[config.mk]
export PLATFORM = asap7
export DESIGN_NAME = sevseg_scan_driver
export DESIGN_NICKNAME = d
export VERILOG_FILES = /design/src/rtl/sevseg_pkg.sv /design/src/rtl/sevdecoder.sv /design/src/rtl/sevseg_scan_driver.sv
export SDC_FILE = /design/constraint.sdc
export NUM_CORES = 1
export LEC_CHECK = 0
export BUFFER_PORTS_ARGS = -buffer_cell BUFx2_ASAP7_75t_R
export CAP_MARGIN = 20
export CORE_ASPECT_RATIO = 1.75
export CORE_MARGIN = 1
export CORE_UTILIZATION = 53
export CORNER = TC
export CTS_CLUSTER_SIZE = 16
export DETAILED_ROUTE_END_ITERATION = 7
export GPL_TIMING_DRIVEN = 0
export PLACE_DENSITY = 0.8
export REMOVE_ABC_BUFFERS = 1
export SLEW_MARGIN = 20
export SYNTH_ARGS = -nofsm -noshare
export SYNTH_HDL_FRONTEND = slang
export SYNTH_HIERARCHICAL = 1
export SYNTH_MINIMUM_KEEP_SIZE = 0
export SYNTH_SLANG_ARGS = --single-unit
[constraint.sdc]
# times in ps, capacitances in fF
create_clock -name clk -period 492 [get_ports clk]
set_input_delay 49.2 -clock clk [delete_from_list [all_inputs] [get_ports clk]]
set_output_delay 49.2 -clock clk [all_outputs]
set_load 1 [all_outputs]
[src/rtl/sevseg_pkg.sv]
// sevseg_pkg: shared constants and the hex-to-segment table for the seven-segment scan driver.
// All segment, anode and decimal-point values are active low.
package sevseg_pkg;

   localparam logic [6:0] SEG_BLANK = 7'b1111111;
   localparam logic       AN_ON     = 1'b0;
   localparam logic       AN_OFF    = 1'b1;
   localparam logic       DP_ON     = 1'b0;
   localparam logic       DP_OFF    = 1'b1;

   // Bit order {a,b,c,d,e,f,g}; entry index is the hex value.
   localparam logic [6:0] HEX_SEG [16] = '{
      7'b0000001, 7'b1001111, 7'b0010010, 7'b0000110,
      7'b1001100, 7'b0100100, 7'b0100000, 7'b0001111,
      7'b0000000, 7'b0000100, 7'b0001000, 7'b1100000,
      7'b0110001, 7'b1000010, 7'b0110000, 7'b0111000
   };

   function automatic logic [6:0] hex_to_seg(input logic [3:0] hex);
      return HEX_SEG[hex];
   endfunction

endpackage

[src/rtl/sevdecoder.sv]
// sevdecoder: combinational hex nibble to active-low seven-segment pattern.
module sevdecoder
   import sevseg_pkg::*;
(
   input  logic [3:0] hex_i,
   output logic [6:0] seg_o
);

   assign seg_o = hex_to_seg(hex_i);

endmodule

[src/rtl/sevseg_scan_driver.sv]
// sevseg_scan_driver: multiplexed seven-segment driver with guard interval, blink and
// leading-zero suppression; each slot shows a snapshot taken at its first cycle.
module sevseg_scan_driver
   import sevseg_pkg::*;
#(
   parameter int NUM_DIGITS = 4,
   parameter int SCAN_DIV   = 100000,
   parameter int GUARD      = 1000,
   parameter int BLINK_DIV  = 25000000
) (
   input  logic                    clk,
   input  logic                    reset,
   input  logic [4*NUM_DIGITS-1:0] digits_in,
   input  logic [NUM_DIGITS-1:0]   dp_in,
   input  logic [NUM_DIGITS-1:0]   blank_in,
   input  logic [NUM_DIGITS-1:0]   blink_in,
   input  logic                    lz_blank,
   output logic [6:0]              seg_out,
   output logic                    dp_out,
   output logic [NUM_DIGITS-1:0]   an_out,
   output logic                    slot_tick
);

   localparam int CW = $clog2(SCAN_DIV);
   localparam int IW = $clog2(NUM_DIGITS);
   localparam int BW = BLINK_DIV > 1 ? $clog2(BLINK_DIV) : 1;

   logic [CW-1:0]         cnt_q, cnt_d;
   logic [IW-1:0]         idx_q, idx_d;
   logic [BW-1:0]         blink_cnt_q, blink_cnt_d;
   logic                  blink_phase_q, blink_phase_d;
   logic [3:0]            snap_nib_q, snap_nib_d;
   logic                  snap_dp_q, snap_dp_d;
   logic                  snap_blank_q, snap_blank_d;
   logic                  snap_blink_q, snap_blink_d;
   logic                  snap_lz_q, snap_lz_d;
   logic [6:0]            seg_q, seg_d;
   logic                  dp_q, dp_d;
   logic [NUM_DIGITS-1:0] an_q, an_d;
   logic                  tick_q, tick_d;

   logic [3:0]            nib [NUM_DIGITS];
   logic [NUM_DIGITS-1:0] lz_sup;
   logic                  lz_run;
   logic                  wrap, blink_wrap, load, guard, dark;
   logic [6:0]            dec_seg;

   for (genvar g = 0; g < NUM_DIGITS; g++) begin : g_nib
      assign nib[g] = digits_in[4*g +: 4];
   end

   // Walk down from the most significant digit; suppression stops at the first nonzero nibble.
   always_comb begin
      lz_sup = '0;
      lz_run = lz_blank;
      for (int i = NUM_DIGITS - 1; i > 0; i--) begin
         lz_run    = lz_run && (nib[i] == 4'h0);
         lz_sup[i] = lz_run;
      end
   end

   sevdecoder u_dec (
      .hex_i (snap_nib_q),
      .seg_o (dec_seg)
   );

   always_comb begin
      wrap          = cnt_q == CW'(SCAN_DIV - 1);
      blink_wrap    = blink_cnt_q == BW'(BLINK_DIV - 1);
      load          = cnt_q == '0;
      guard         = cnt_q < CW'(GUARD);
      dark          = snap_blank_q || snap_lz_q || (snap_blink_q && !blink_phase_q);
      cnt_d         = wrap ? '0 : cnt_q + 1'b1;
      idx_d         = !wrap ? idx_q : (idx_q == IW'(NUM_DIGITS - 1)) ? '0 : idx_q + 1'b1;
      blink_cnt_d   = blink_wrap ? '0 : blink_cnt_q + 1'b1;
      blink_phase_d = blink_phase_q ^ blink_wrap;
      snap_nib_d    = load ? nib[idx_q]      : snap_nib_q;
      snap_dp_d     = load ? dp_in[idx_q]    : snap_dp_q;
      snap_blank_d  = load ? blank_in[idx_q] : snap_blank_q;
      snap_blink_d  = load ? blink_in[idx_q] : snap_blink_q;
      snap_lz_d     = load ? lz_sup[idx_q]   : snap_lz_q;
      seg_d         = (guard || dark) ? SEG_BLANK : dec_seg;
      dp_d          = (guard || dark || !snap_dp_q) ? DP_OFF : DP_ON;
      an_d          = {NUM_DIGITS{AN_OFF}};
      if (!guard) an_d[idx_q] = AN_ON;
      tick_d        = wrap;
   end

   always_ff @(posedge clk) begin
      if (reset) begin
         cnt_q         <= '0;
         idx_q         <= '0;
         blink_cnt_q   <= '0;
         blink_phase_q <= 1'b1;
         snap_nib_q    <= '0;
         snap_dp_q     <= 1'b0;
         snap_blank_q  <= 1'b0;
         snap_blink_q  <= 1'b0;
         snap_lz_q     <= 1'b0;
         seg_q         <= SEG_BLANK;
         dp_q          <= DP_OFF;
         an_q          <= {NUM_DIGITS{AN_OFF}};
         tick_q        <= 1'b0;
      end else begin
         cnt_q         <= cnt_d;
         idx_q         <= idx_d;
         blink_cnt_q   <= blink_cnt_d;
         blink_phase_q <= blink_phase_d;
         snap_nib_q    <= snap_nib_d;
         snap_dp_q     <= snap_dp_d;
         snap_blank_q  <= snap_blank_d;
         snap_blink_q  <= snap_blink_d;
         snap_lz_q     <= snap_lz_d;
         seg_q         <= seg_d;
         dp_q          <= dp_d;
         an_q          <= an_d;
         tick_q        <= tick_d;
      end
   end

   assign seg_out   = seg_q;
   assign dp_out    = dp_q;
   assign an_out    = an_q;
   assign slot_tick = tick_q;

endmodule
==> results of run 1 <==
==> kinds of logic after synthesis <==
kind of cell | Yosys count
buffers and inverters | 64
flip-flops | 66
AO/OA/AOI/OAI | 63
AND/OR/NAND/NOR | 161
adder cells (fa/ha/maj) | 1
XOR/XNOR | 15
==> stage by stage <==
| step | setup slack, ps | total power, W | utilization | instance area, um2 |
|---|---|---|---|---|
| 6_report | 148 | 0.000343 | 0.617 | 54.3 |
| 4_1_cts | 147 | 0.000344 | 0.614 | 54.0 |
| 5_1_grt | 136 | 0.000351 | 0.617 | 54.3 |
| 2_1_floorplan | 174 | 0.000200 | - | 45.9 |
| 3_3_place_gp | 150 | 0.000208 | 0.589 | 51.7 |
| 3_5_place_dp | 152 | 0.000208 | 0.589 | 51.7 |
==> power by group through the flow <==
stage,Clock [W],Combinational [W],Sequential (W)
after CTS,0.000141,0.0000371,0.000165
after global routing,0.000147,0.0000392,0.000165
final,0.000140,0.0000371,0.000165
after detailed placement,0,0.0000370,0.000172
after floorplan,0,0.0000292,0.000171
after global placement,0,0.0000365,0.000171
==> path summary, 6_finish.rpt <==
check | from | cells past startpoint | slack (ps) | to
worst max-delay path | blink_cnt_q[0] | 5 | 148 | blink_cnt_q[18]
worst max register to register | blink_cnt_q[0] | 5 | 148 | blink_cnt_q[18]
worst min register to register | snap_blink_q | 1 | 58 | snap_blink_q
worst min-delay path | reset | 2 | 11 | snap_lz_q
==> synthesized netlist by cell type, types with 2 or more instances <==
cell type             instances  area share
AND3x1_ASAP7_75t_R           30       0.055
OAI21x1_ASAP7_75t_R          17       0.042
AOI211x1_ASAP7_75t_R          3       0.011
AND3x2_ASAP7_75t_R            2      0.0043
OR4x1_ASAP7_75t_R            13       0.028
DFFHQNx1_ASAP7_75t_R         66        0.41
OR3x1_ASAP7_75t_R            28       0.052
AND4x1_ASAP7_75t_R            8       0.017
OR2x2_ASAP7_75t_R            12       0.022
OA211x2_ASAP7_75t_R          19       0.047
BUFx6f_ASAP7_75t_R            3      0.0092
OR5x1_ASAP7_75t_R             5       0.012
AO21x2_ASAP7_75t_R            2      0.0043
AND2x2_ASAP7_75t_R           17       0.031
OA21x2_ASAP7_75t_R            6       0.013
NAND2x1_ASAP7_75t_R          32       0.059
NOR2x1_ASAP7_75t_R            8       0.015
INVx1_ASAP7_75t_R            45       0.042
BUFx2_ASAP7_75t_R            13       0.020
XOR2x2_ASAP7_75t_R           10       0.034
AND2x4_ASAP7_75t_R            3      0.0092
AO21x1_ASAP7_75t_R           11       0.020
AO32x1_ASAP7_75t_R            2      0.0049
XNOR2x2_ASAP7_75t_R           5       0.017
==> state kept, by name, summed over array words and instances, names as in the netlist <==
signal         count
snap_blink_q       1
blink_cnt_q       25
snap_blank_q       1
seg_out            7
cnt_q             17
an_out             4
dp_out             1
blink_phase_q      1
snap_nib_q         4
snap_dp_q          1
slot_tick          1
snap_lz_q          1
idx_q              2
==> layout make-up <==
cell class	instances	area, um2
Clock buffer	15	2.11
Sequential cell	66	19.2
Inverter	47	2.14
Tap cell	92	2.68
Clock inverter	1	0.102
Multi-Input combinational cell	240	24.5
Timing Repair Buffer	45	3.43
Fill cell	498	33.6
==> critical path, delay by kind of cell, from the launching register on <==
kind / cells / cell delay [ps]
AO/OA/AOI/OAI: 1 / 70
AND/OR/NAND/NOR: 4 / 195
flip-flops: 1 / 69
==> per-layer routing <==
| layer | part of all wire | global-route usage | up-vias |
|---|---|---|---|
| M1 | - | - | 1343 |
| M2 | 0.33 | 0.126 | 1690 |
| M3 | 0.56 | 0.175 | 113 |
| M6 | 0 | 0 | 0 |
| M5 | 0.045 | 0.0321 | 2 |
| M7 | 0 | 0 | - |
| M4 | 0.059 | 0.0285 | 38 |
==> parameters.txt, run 1 <==
Parameter                              Value

STA
  Clock period minus final worst setup slack ... 344 ps
  Final clock skew ... 4.85 ps
  Worst slew margin relative to its limit ... 0.542
  Setup TNS ... 0 ps
  Finish-stage setup viols ... 0
  Number of endpoints with negative hold slack in the final report ... 0
  Worst-Margin Slew ... 147 ps
  Max Fclk ... 2.91 GHz
  Number of max-slew violations in the final report ... 0
  Unrepaired setup endpoints after global routing ... no
  Fin Hold WS ... 11.1 ps
  Share of the cycle needed by the critical path after routing ... 0.698

Worst setup path
  Worst Path Class, Setup ... register to register
  Slowest cell on crit path ... OA211x2_ASAP7_75t_R
  Arrival @ worst endpoint ... 399 ps
  Critical path peak fanout ... 22
  Setup crit start kind ... register
  Endpoint type of the worst setup path ... register
  Worst EP required ... 548 ps
  Worst stage delay on the critical path ... 70 ps
  Critical path, cell by cell ... OR5x1 -> NOR2x1 -> AND5x1 -> NOR2x1 -> OA211x2
  Dominant cell type by count on the critical path ... NOR2x1_ASAP7_75t_R

Detailed routing
  Routed Wire Length ... 785 um
  Routed via count ... 3186
  Residual DRC ... 0
  Routed length on M2 ... 259 um
  Detail Route M3 WL ... 443 um
  Antenna viol nets, final ... 0
  Count of TritonRoute iterations in the first routing pass ... 4
  Initial detailed-routing violation count ... 59
  Routed length per placed instance ... 1.55 um
  Total M4 wirelength after detailed routing ... 46 um
  Vias per std cell ... 6.30

Cells and area
  Layout area overhead ... 14.5%
  Share of final-layout standard cells stronger than drive strength 1 ... 0.341
  Commonest non-fill, non-tap cell in the layout ... DFFHQNx1_ASAP7_75t_R
  Final #Nets ... 440
  Number of inserted diodes ... 0
  Final std cells w/o fill ... 506
  Most frequent cells in the layout ... 66 x DFFHQNx1_ASAP7_75t_R, 45 x INVx1_ASAP7_75t_R, 45 x BUFx2_ASAP7_75t_R

Synth
  XOR/XNOR Fraction of Synth Area ... 0.0508
  Number of distinct library cells after synthesis ... 34
  Number of warning messages in the yosys log ... 33
  Cell area after synthesis ... 47.4 um2
  Share of synthesized flip-flops with an asynchronous set or reset ... 0
  Fraction of the mapped netlist area in adder cells ... 0.00277
  Mean cell area of the mapped netlist ... 0.128 um2
  Sequential cell area fraction in the yosys report ... 0.406
  Number of synthesized register bits ... 66
  Share of the synthesized area in compound gates (AO/OA/AOI/OAI) ... 0.150
  Fraction of the mapped netlist area in simple logic gates ... 0.314
  Count of mapped cells out of synthesis ... 370
  Main combinational cell family by area after synthesis ... simple AND/OR/NAND/NOR gates
  Most used flip-flop cell after synthesis ... DFFHQNx1_ASAP7_75t_R

Placement
  Post-placement cell count ... 488
  # port buffers ... 43
  Half-perimeter wire length after detailed placement ... 600 um
  Global placement routability congestion ... 0.514

Clock tree
  Hold_buf cts ... 0
  TritonCTS clock tree ... done
  CTS Buf Count ... 9
  Cell at the root of the clock tree ... BUFx4_ASAP7_75t_R
  CTS-repair resized insts ... 0
  Latest clock arrival within the worst-skew pair ... 63 ps
  Maximum level of the CTS H-tree ... 3
  Setup Buffers After CTS ... 0
  Number of sinks handled by clock tree synthesis ... 66
  Bufs on Longest Clock Path ... 2
  Clock-pin slew on the worst setup and hold paths ... 22 ps

Power
  Switching pwr ... 0.0000784 W
  Internal Dissipation ... 0.000264 W
  Share of total power in sequential cells ... 0.482
  Comb pwr share ... 0.108
  Static Leakage ... 49.3 nW
  Fraction of power spent switching nets ... 0.229
  Clock network fraction of design power ... 0.410
  Power per standard cell area ... 6310 nW/um2
  Worst voltage drop across the vdd grid ... 1.58 mV

Floorplan
  Effective utilization at floorplan ... 0.540
  Number of placement rows ... 46
  # IOs ... 44
  Die area ... 133 um2
  Core area ... 87.9 um2
  Chip height ... 14.5 um
  Horiz. Die Dim ... 9.15 um

Status
  Run status ... finished clean

Global routing
  Largest net degree at the start of global routing ... 33
  First-pass GRT wire length ... 1300 um
  Total grt overflow ... 0
  Total routing resource utilization after global routing ... 0.0750
  Number of global-route vias before repair ... 3112

Hold path
  Class of the worst hold path ... primary input to register

Flow run
  Maximum capacitance violations ... 0
Power figures use the tool's default switching activity.
==> inputs of run 2 (changes only) <==
==> constraint.sdc (replaced) <==
# times in ps, capacitances in fF
create_clock -name clk -period 360 [get_ports clk]
set_input_delay 36 -clock clk [delete_from_list [all_inputs] [get_ports clk]]
set_output_delay 36 -clock clk [all_outputs]
set_load 1 [all_outputs]
==> run 2 against run 1 <==
Clock skew rose by 0.24 ps. Register-to-register slack got worse by 130 ps. Setup slack got worse by 130 ps. Combinational power increased by 37%. Non-clock buffer count rose by 1. Critical path depth stayed put. Die area unchanged.
==> parameters.txt, run 2 (synthesis results as in run 1) <==
Parameter                              Value

Detailed routing
  Vias per std cell ... 6.32 (+0.37%)
  Routed Wire Length ... 787 um (+0.25%)
  Total M4 wirelength after detailed routing ... 48 um (+4.3%)
  Routed length per placed instance ... 1.55 um (about the same)
  Routed length on M2 ... 261 um (+0.77%)
  Detail Route M3 WL ... 442 um (-0.23%)
  Residual DRC ... 0 (unchanged)
  Antenna viol nets, final ... 0 (unchanged)
  Routed via count ... 3204 (+0.56%)
  Initial detailed-routing violation count ... 48 (-19%)
  Count of TritonRoute iterations in the first routing pass ... 2 (-2)

Power
  Static Leakage ... 49.4 nW (+0.14%)
  Power per standard cell area ... 8620 nW/um2 (+37%)
  Worst voltage drop across the vdd grid ... 2.16 mV (+36%)

STA
  Least setup slack across all paths after layout ... 17.5 ps (-131 ps)
  Share of the cycle needed by the critical path after routing ... 0.951 (+0.253)
  Setup TNS ... 0 ps (unchanged)
  Final clock skew ... 5.08 ps (+0.236 ps)
  Number of max-slew violations in the final report ... 0 (unchanged)
  Worst slew margin relative to its limit ... 0.549 (+0.00704)
  Worst-Margin Slew ... 144 ps (-2.25 ps)
  Clock period minus final worst setup slack ... 343 ps (-0.996 ps)
  Number of endpoints with negative hold slack in the final report ... 0 (unchanged)
  Unrepaired setup endpoints after global routing ... no
  Finish-stage setup viols ... 0 (unchanged)
  Max Fclk ... 2.92 GHz (+0.29%)

Placement
  Cell area after placement ... 51.7 um2 (unchanged)
  # port buffers ... 43 (unchanged)
  Half-perimeter wire length after detailed placement ... 600 um (unchanged)
  Global placement routability congestion ... 0.514 (unchanged)
  Pre-CTS setup slack ... 20.2 ps (-132 ps)

Cells and area
  Layout area overhead ... 14.6%
  Share of final-layout standard cells stronger than drive strength 1 ... 0.342 (+0.00159)
  Area of all placed cells without fillers ... 54.3 um2 (+0.13%)
  Most frequent cells in the layout ... 66 x DFFHQNx1_ASAP7_75t_R, 46 x BUFx2_ASAP7_75t_R, 45 x INVx1_ASAP7_75t_R
  Fill cell instance count of the final layout ... 495 (-0.60%)
  Top register by number of flip-flops ... blink_cnt_q
  Commonest non-fill, non-tap cell in the layout ... DFFHQNx1_ASAP7_75t_R
  Number of inserted diodes ... 0 (unchanged)
  Flip-flop count of the largest register after layout ... 25 (unchanged)
  Final #Nets ... 441 (+0.23%)

Clock tree
  Setup Buffers After CTS ... 0 (unchanged)
  CTS Buf Count ... 9 (unchanged)
  Cell at the root of the clock tree ... BUFx4_ASAP7_75t_R
  Maximum level of the CTS H-tree ... 3 (unchanged)
  Bufs on Longest Clock Path ... 2 (unchanged)
  Number of sinks handled by clock tree synthesis ... 66 (unchanged)
  CTS-repair resized insts ... 0 (unchanged)
  Hold_buf cts ... 1 (+1)
  Clock-pin slew on the worst setup and hold paths ... 22 ps (about the same)
  TritonCTS clock tree ... done
  Latest clock arrival within the worst-skew pair ... 63 ps (about the same)

Worst setup path
  Worst stage delay on the critical path ... 69 ps (about the same)
  Setup crit start kind ... register
  Dominant cell type by count on the critical path ... NOR2x1_ASAP7_75t_R
  Critical path peak fanout ... 22 (unchanged)
  Endpoint type of the worst setup path ... register
  Worst Path Class, Setup ... register to register
  Worst EP required ... 416 ps (-132 ps)
  Arrival @ worst endpoint ... 398 ps (about the same)
  Critical path, cell by cell ... OR5x1 -> NOR2x1 -> AND5x1 -> NOR2x1 -> OA211x2
  Slowest cell on crit path ... OA211x2_ASAP7_75t_R

Hold path
  Class of the worst hold path ... primary input to register

Global routing
  Number of global-route vias before repair ... 3119 (+0.22%)
  Largest net degree at the start of global routing ... 33 (unchanged)
  Total grt overflow ... 0 (unchanged)
  First-pass GRT wire length ... 1300 um (+0.15%)
  Total routing resource utilization after global routing ... 0.0751 (+0.000106)

Status
  Run status ... finished clean

Floorplan
  Effective utilization at floorplan ... 0.540 (unchanged)
  Horiz. Die Dim ... 9.15 um (unchanged)
  Number of placement rows ... 46 (unchanged)
  Die area ... 133 um2 (unchanged)
  Core area ... 87.9 um2 (unchanged)
  Chip height ... 14.5 um (unchanged)
  # IOs ... 44 (unchanged)

Flow run
  Maximum capacitance violations ... 0 (unchanged)
[run 2: cell count changes in the layout (fill, tap and decap cells not counted)]
cell / previous run / this run
BUFx2_ASAP7_75t_R: 45 / 46
[run 2: final cells by class]
class	count	area [um2]	area share
clock buffer	15	2.11	0.0389
tap	92	2.68	0.0494
clock inverter	1	0.102	0.00188
timing repair buffer	46	3.50	0.0644
sequential	66	19.2	0.354
inverter	47	2.14	0.0395
multi-input combinational	240	24.5	0.452
[run 2: worst paths after layout]
kind,start,endpoint,slack (ps),cells after the start
setup / recovery,blink_cnt_q[0],blink_cnt_q[18],17,5
hold / removal,reset,snap_lz_q,14,3
setup reg to reg,blink_cnt_q[0],blink_cnt_q[18],17,5
hold reg to reg,snap_blink_q,snap_blink_q,58,1
[run 2: per-layer routing]
layer,part of all wire,global-route usage,vias up
M1,-,-,1345
M2,0.33,0.126,1685
M3,0.56,0.176,132
M4,0.061,0.0279,40
M5,0.044,0.0321,2
M6,0,0,0
M7,0,0,-
[run 2: worst max-delay path: cells and delay by family, from the launching register on]
| kind | cells | cell delay (ps) |
|---|---|---|
| simple gates | 4 | 196 |
| compound gates | 1 | 69 |
| flops | 1 | 69 |
[run 2: stage by stage]
stage          instances  hold WS, ps  utilization  total power, W
3_5_place_dp         488         58.0        0.589        0.000285
4_1_cts              505         12.9        0.615        0.000470
5_1_grt              507         12.7        0.618        0.000479
3_3_place_gp         488         57.1        0.589        0.000284
2_1_floorplan        353         30.7            -        0.000274
6_report             507         14.1        0.618        0.000468
[run 2: power by group]
part	internal, W	switching [W]	total (W)
logic	0.0000251	0.0000259	0.0000510
clock network	0.000114	0.0000778	0.000192
registers	0.000222	0.00000357	0.000225
total	0.000361	0.000107	0.000468
==> inputs of run 3 (changes only) <==
--- a/config.mk
+++ b/config.mk
@@ -7,14 +7,16 @@
 export LEC_CHECK = 0
 export BUFFER_PORTS_ARGS = -buffer_cell BUFx2_ASAP7_75t_R
 export CAP_MARGIN = 20
+export CELL_PAD_IN_SITES_DETAIL_PLACEMENT = 2
+export CELL_PAD_IN_SITES_GLOBAL_PLACEMENT = 2
 export CORE_ASPECT_RATIO = 1.75
 export CORE_MARGIN = 1
-export CORE_UTILIZATION = 53
+export CORE_UTILIZATION = 38
 export CORNER = TC
 export CTS_CLUSTER_SIZE = 16
 export DETAILED_ROUTE_END_ITERATION = 7
 export GPL_TIMING_DRIVEN = 0
-export PLACE_DENSITY = 0.8
+export PLACE_DENSITY = 0.86
 export REMOVE_ABC_BUFFERS = 1
 export SLEW_MARGIN = 20
 export SYNTH_ARGS = -nofsm -noshare
==> run 3 against run 2 <==
Worst hold slack better by 1.3 ps. Sequential power hardly changed. Register-to-register slack better by 3 ps. Critical path type unchanged.
==> parameters.txt, run 3 (synthesis results as in run 1) <==
Parameter                              Value

Status
  Run status ... finished clean

Clock tree
  Cell at the root of the clock tree ... BUFx4_ASAP7_75t_R
  Number of sinks handled by clock tree synthesis ... 66 (unchanged)
  Bufs on Longest Clock Path ... 2 (unchanged)
  Clock-pin slew on the worst setup and hold paths ... 24 ps (+2 ps)
  Setup Buffers After CTS ... 0 (unchanged)
  TritonCTS clock tree ... done
  CTS Buf Count ... 9 (unchanged)
  Maximum level of the CTS H-tree ... 3 (unchanged)
  Latest clock arrival within the worst-skew pair ... 63 ps (about the same)

Global routing
  Total grt overflow ... 0 (unchanged)
  Largest net degree at the start of global routing ... 33 (unchanged)
  Total routing resource utilization after global routing ... 0.0671 (-0.00800)
  First-pass GRT wire length ... 1520 um (+18%)
  Number of global-route vias before repair ... 3399 (+9.0%)

Detailed routing
  Routed Wire Length ... 943 um (+20%)
  Routed via count ... 3195 (-0.28%)
  Total M4 wirelength after detailed routing ... 32 um (-33%)
  Vias per std cell ... 6.11 (-3.3%)
  Residual DRC ... 0 (unchanged)
  Initial detailed-routing violation count ... 45 (-6.3%)
  Count of TritonRoute iterations in the first routing pass ... 3 (+1)
  Routed length per placed instance ... 1.80 um (+16%)
  Routed length on M2 ... 323 um (+24%)
  Detail Route M3 WL ... 556 um (+26%)
  Antenna viol nets, final ... 0 (unchanged)

Placement
  Pre-CTS setup slack ... 12.3 ps (-7.91 ps)
  # port buffers ... 43 (unchanged)
  Half-perimeter wire length after detailed placement ... 726 um (+21%)
  Global placement routability congestion ... 0.547 (+6.3%)

STA
  Least setup slack across all paths after layout ... 20.0 ps (+2.54 ps)
  Number of max-slew violations in the final report ... 0 (unchanged)
  Number of endpoints with negative hold slack in the final report ... 0 (unchanged)
  Unrepaired setup endpoints after global routing ... no
  Clock period minus final worst setup slack ... 340 ps (-2.54 ps)
  Worst slew margin relative to its limit ... 0.677 (+0.128)
  Setup TNS ... 0 ps (unchanged)
  Finish-stage setup viols ... 0 (unchanged)
  Share of the cycle needed by the critical path after routing ... 0.944 (-0.00706)
  Final clock skew ... 4.85 ps (-0.235 ps)
  Worst-Margin Slew ... 103 ps (-41.0 ps)
  Fin Hold WS ... 15.4 ps (+1.29 ps)
  Max Fclk ... 2.94 GHz (+0.75%)

Power
  Switching pwr ... 0.000113 W (+5.8%)
  Share of total power in sequential cells ... 0.462 (-0.019)
  Static Leakage ... 49.8 nW (+0.96%)
  Comb pwr share ... 0.106 (-0.003)
  Fraction of power spent switching nets ... 0.233 (+0.00378)
  Total Power ... 0.000487 W (+4.0%)
  Internal Dissipation ... 0.000374 W (+3.5%)
  Power per standard cell area ... 8850 nW/um2 (+2.6%)
  Clock network fraction of design power ... 0.431 (+0.021)
  Worst voltage drop across the vdd grid ... 2.64 mV (+22%)

Worst setup path
  Endpoint type of the worst setup path ... register
  Worst stage delay on the critical path ... 74 ps (+5 ps)
  Dominant cell type by count on the critical path ... OR5x1_ASAP7_75t_R
  Setup crit start kind ... register
  Critical path peak fanout ... 7 (-68%)
  Worst EP required ... 410 ps (-5 ps)
  Slowest cell on crit path ... OR5x1_ASAP7_75t_R
  Worst Path Class, Setup ... register to register
  Arrival @ worst endpoint ... 390 ps (-8 ps)
  Critical path, cell by cell ... OR5x1 -> OR5x1 -> OR4x1 -> XOR2x2 -> AND2x4

Cells and area
  Number of inserted diodes ... 0 (unchanged)
  Share of final-layout standard cells stronger than drive strength 1 ... 0.345 (+0.00241)
  Most frequent cells in the layout ... 66 x DFFHQNx1_ASAP7_75t_R, 45 x INVx1_ASAP7_75t_R, 44 x BUFx2_ASAP7_75t_R
  Total area of sequential cells ... 19.2 um2 (unchanged)
  Flip-flop count of the largest register after layout ... 25 (unchanged)
  Top register by number of flip-flops ... blink_cnt_q
  Commonest non-fill, non-tap cell in the layout ... DFFHQNx1_ASAP7_75t_R
  Multi-input combinational cell area ... 24.6 um2 (+0.24%)
  Layout area overhead ... 16.2%
  Final #Nets ... 441 (unchanged)
  Fill cell instance count of the final layout ... 764 (+54%)

Hold path
  Class of the worst hold path ... primary input to register

Floorplan
  Effective utilization at floorplan ... 0.388 (-0.151)
  Number of placement rows ... 54 (+17%)
  Chip height ... 16.8 um (+16%)
  Die area ... 175 um2 (+32%)
  Horiz. Die Dim ... 10.4 um (+14%)
  Core area ... 122 um2 (+39%)
  # IOs ... 44 (unchanged)

Flow run
  Maximum capacitance violations ... 0 (unchanged)
[run 3: changes by cell type in the layout (fill, tap and decap cells not counted)]
cell                delta
NOR2x1_ASAP7_75t_R     -1
BUFx24_ASAP7_75t_R     +1
NOR2x2_ASAP7_75t_R     +1
BUFx10_ASAP7_75t_R     -1
BUFx2_ASAP7_75t_R      -2
INVx3_ASAP7_75t_R      +2
[run 3: layer usage]
metal	GRT usage	up-vias	share of wire
M1	-	1345	-
M2	0.115	1745	0.34
M3	0.163	75	0.59
M4	0.0209	30	0.034
M5	0.0216	0	0.033
M6	0	0	0
M7	0	-	0
[run 3: metrics by stage]
stage	util	instance area [um2]	instances
after floorplan	-	45.9	353
after global placement	0.428	52.2	504
after detailed placement	0.428	52.2	504
after CTS	0.449	54.7	521
after global routing	0.451	55.1	523
final	0.451	55.1	523
[run 3: final cells by class]
class                   instances  share of cell area
multi-input cells             240               0.447
flip-flops and latches         66               0.349
clock inverters                 3             0.00450
well taps                     108              0.0572
inverters                      47              0.0389
repair buffers                 46              0.0635
clock buffers                  13              0.0400
[run 3: critical path, delay by kind of cell, from the launching register on]
family           cells  cell delay, ps
XOR/XNOR             1              40
flip-flops           1              70
AND/OR/NAND/NOR      4             214
[run 3: path summary, 6_finish.rpt]
path	start	end	slack [ps]	depth (start not counted)
worst min-delay path	reset	snap_lz_q	15	3
worst min register to register	snap_dp_q	snap_dp_q	59	1
worst max-delay path	blink_cnt_q[0]	blink_cnt_q[21]	20	5
worst max register to register	blink_cnt_q[0]	blink_cnt_q[21]	20	5
[run 3: power by group through the flow]
stage / sequential [W] / clock, W / combinational, W
3_5_place_dp: 0.000234 / 0 / 0.0000514
5_1_grt: 0.000226 / 0.000220 / 0.0000544
6_report: 0.000225 / 0.000210 / 0.0000519
3_3_place_gp: 0.000234 / 0 / 0.0000505
2_1_floorplan: 0.000234 / 0 / 0.0000398
4_1_cts: 0.000225 / 0.000213 / 0.0000519
[run 3: repair_timing]
item / CTS / global route
endpoints found under the hold margin: 4 / 0
hold buffers: 1 / 0
setup endpoints to repair: 0 / 1
gates resized for setup: 0 / 1
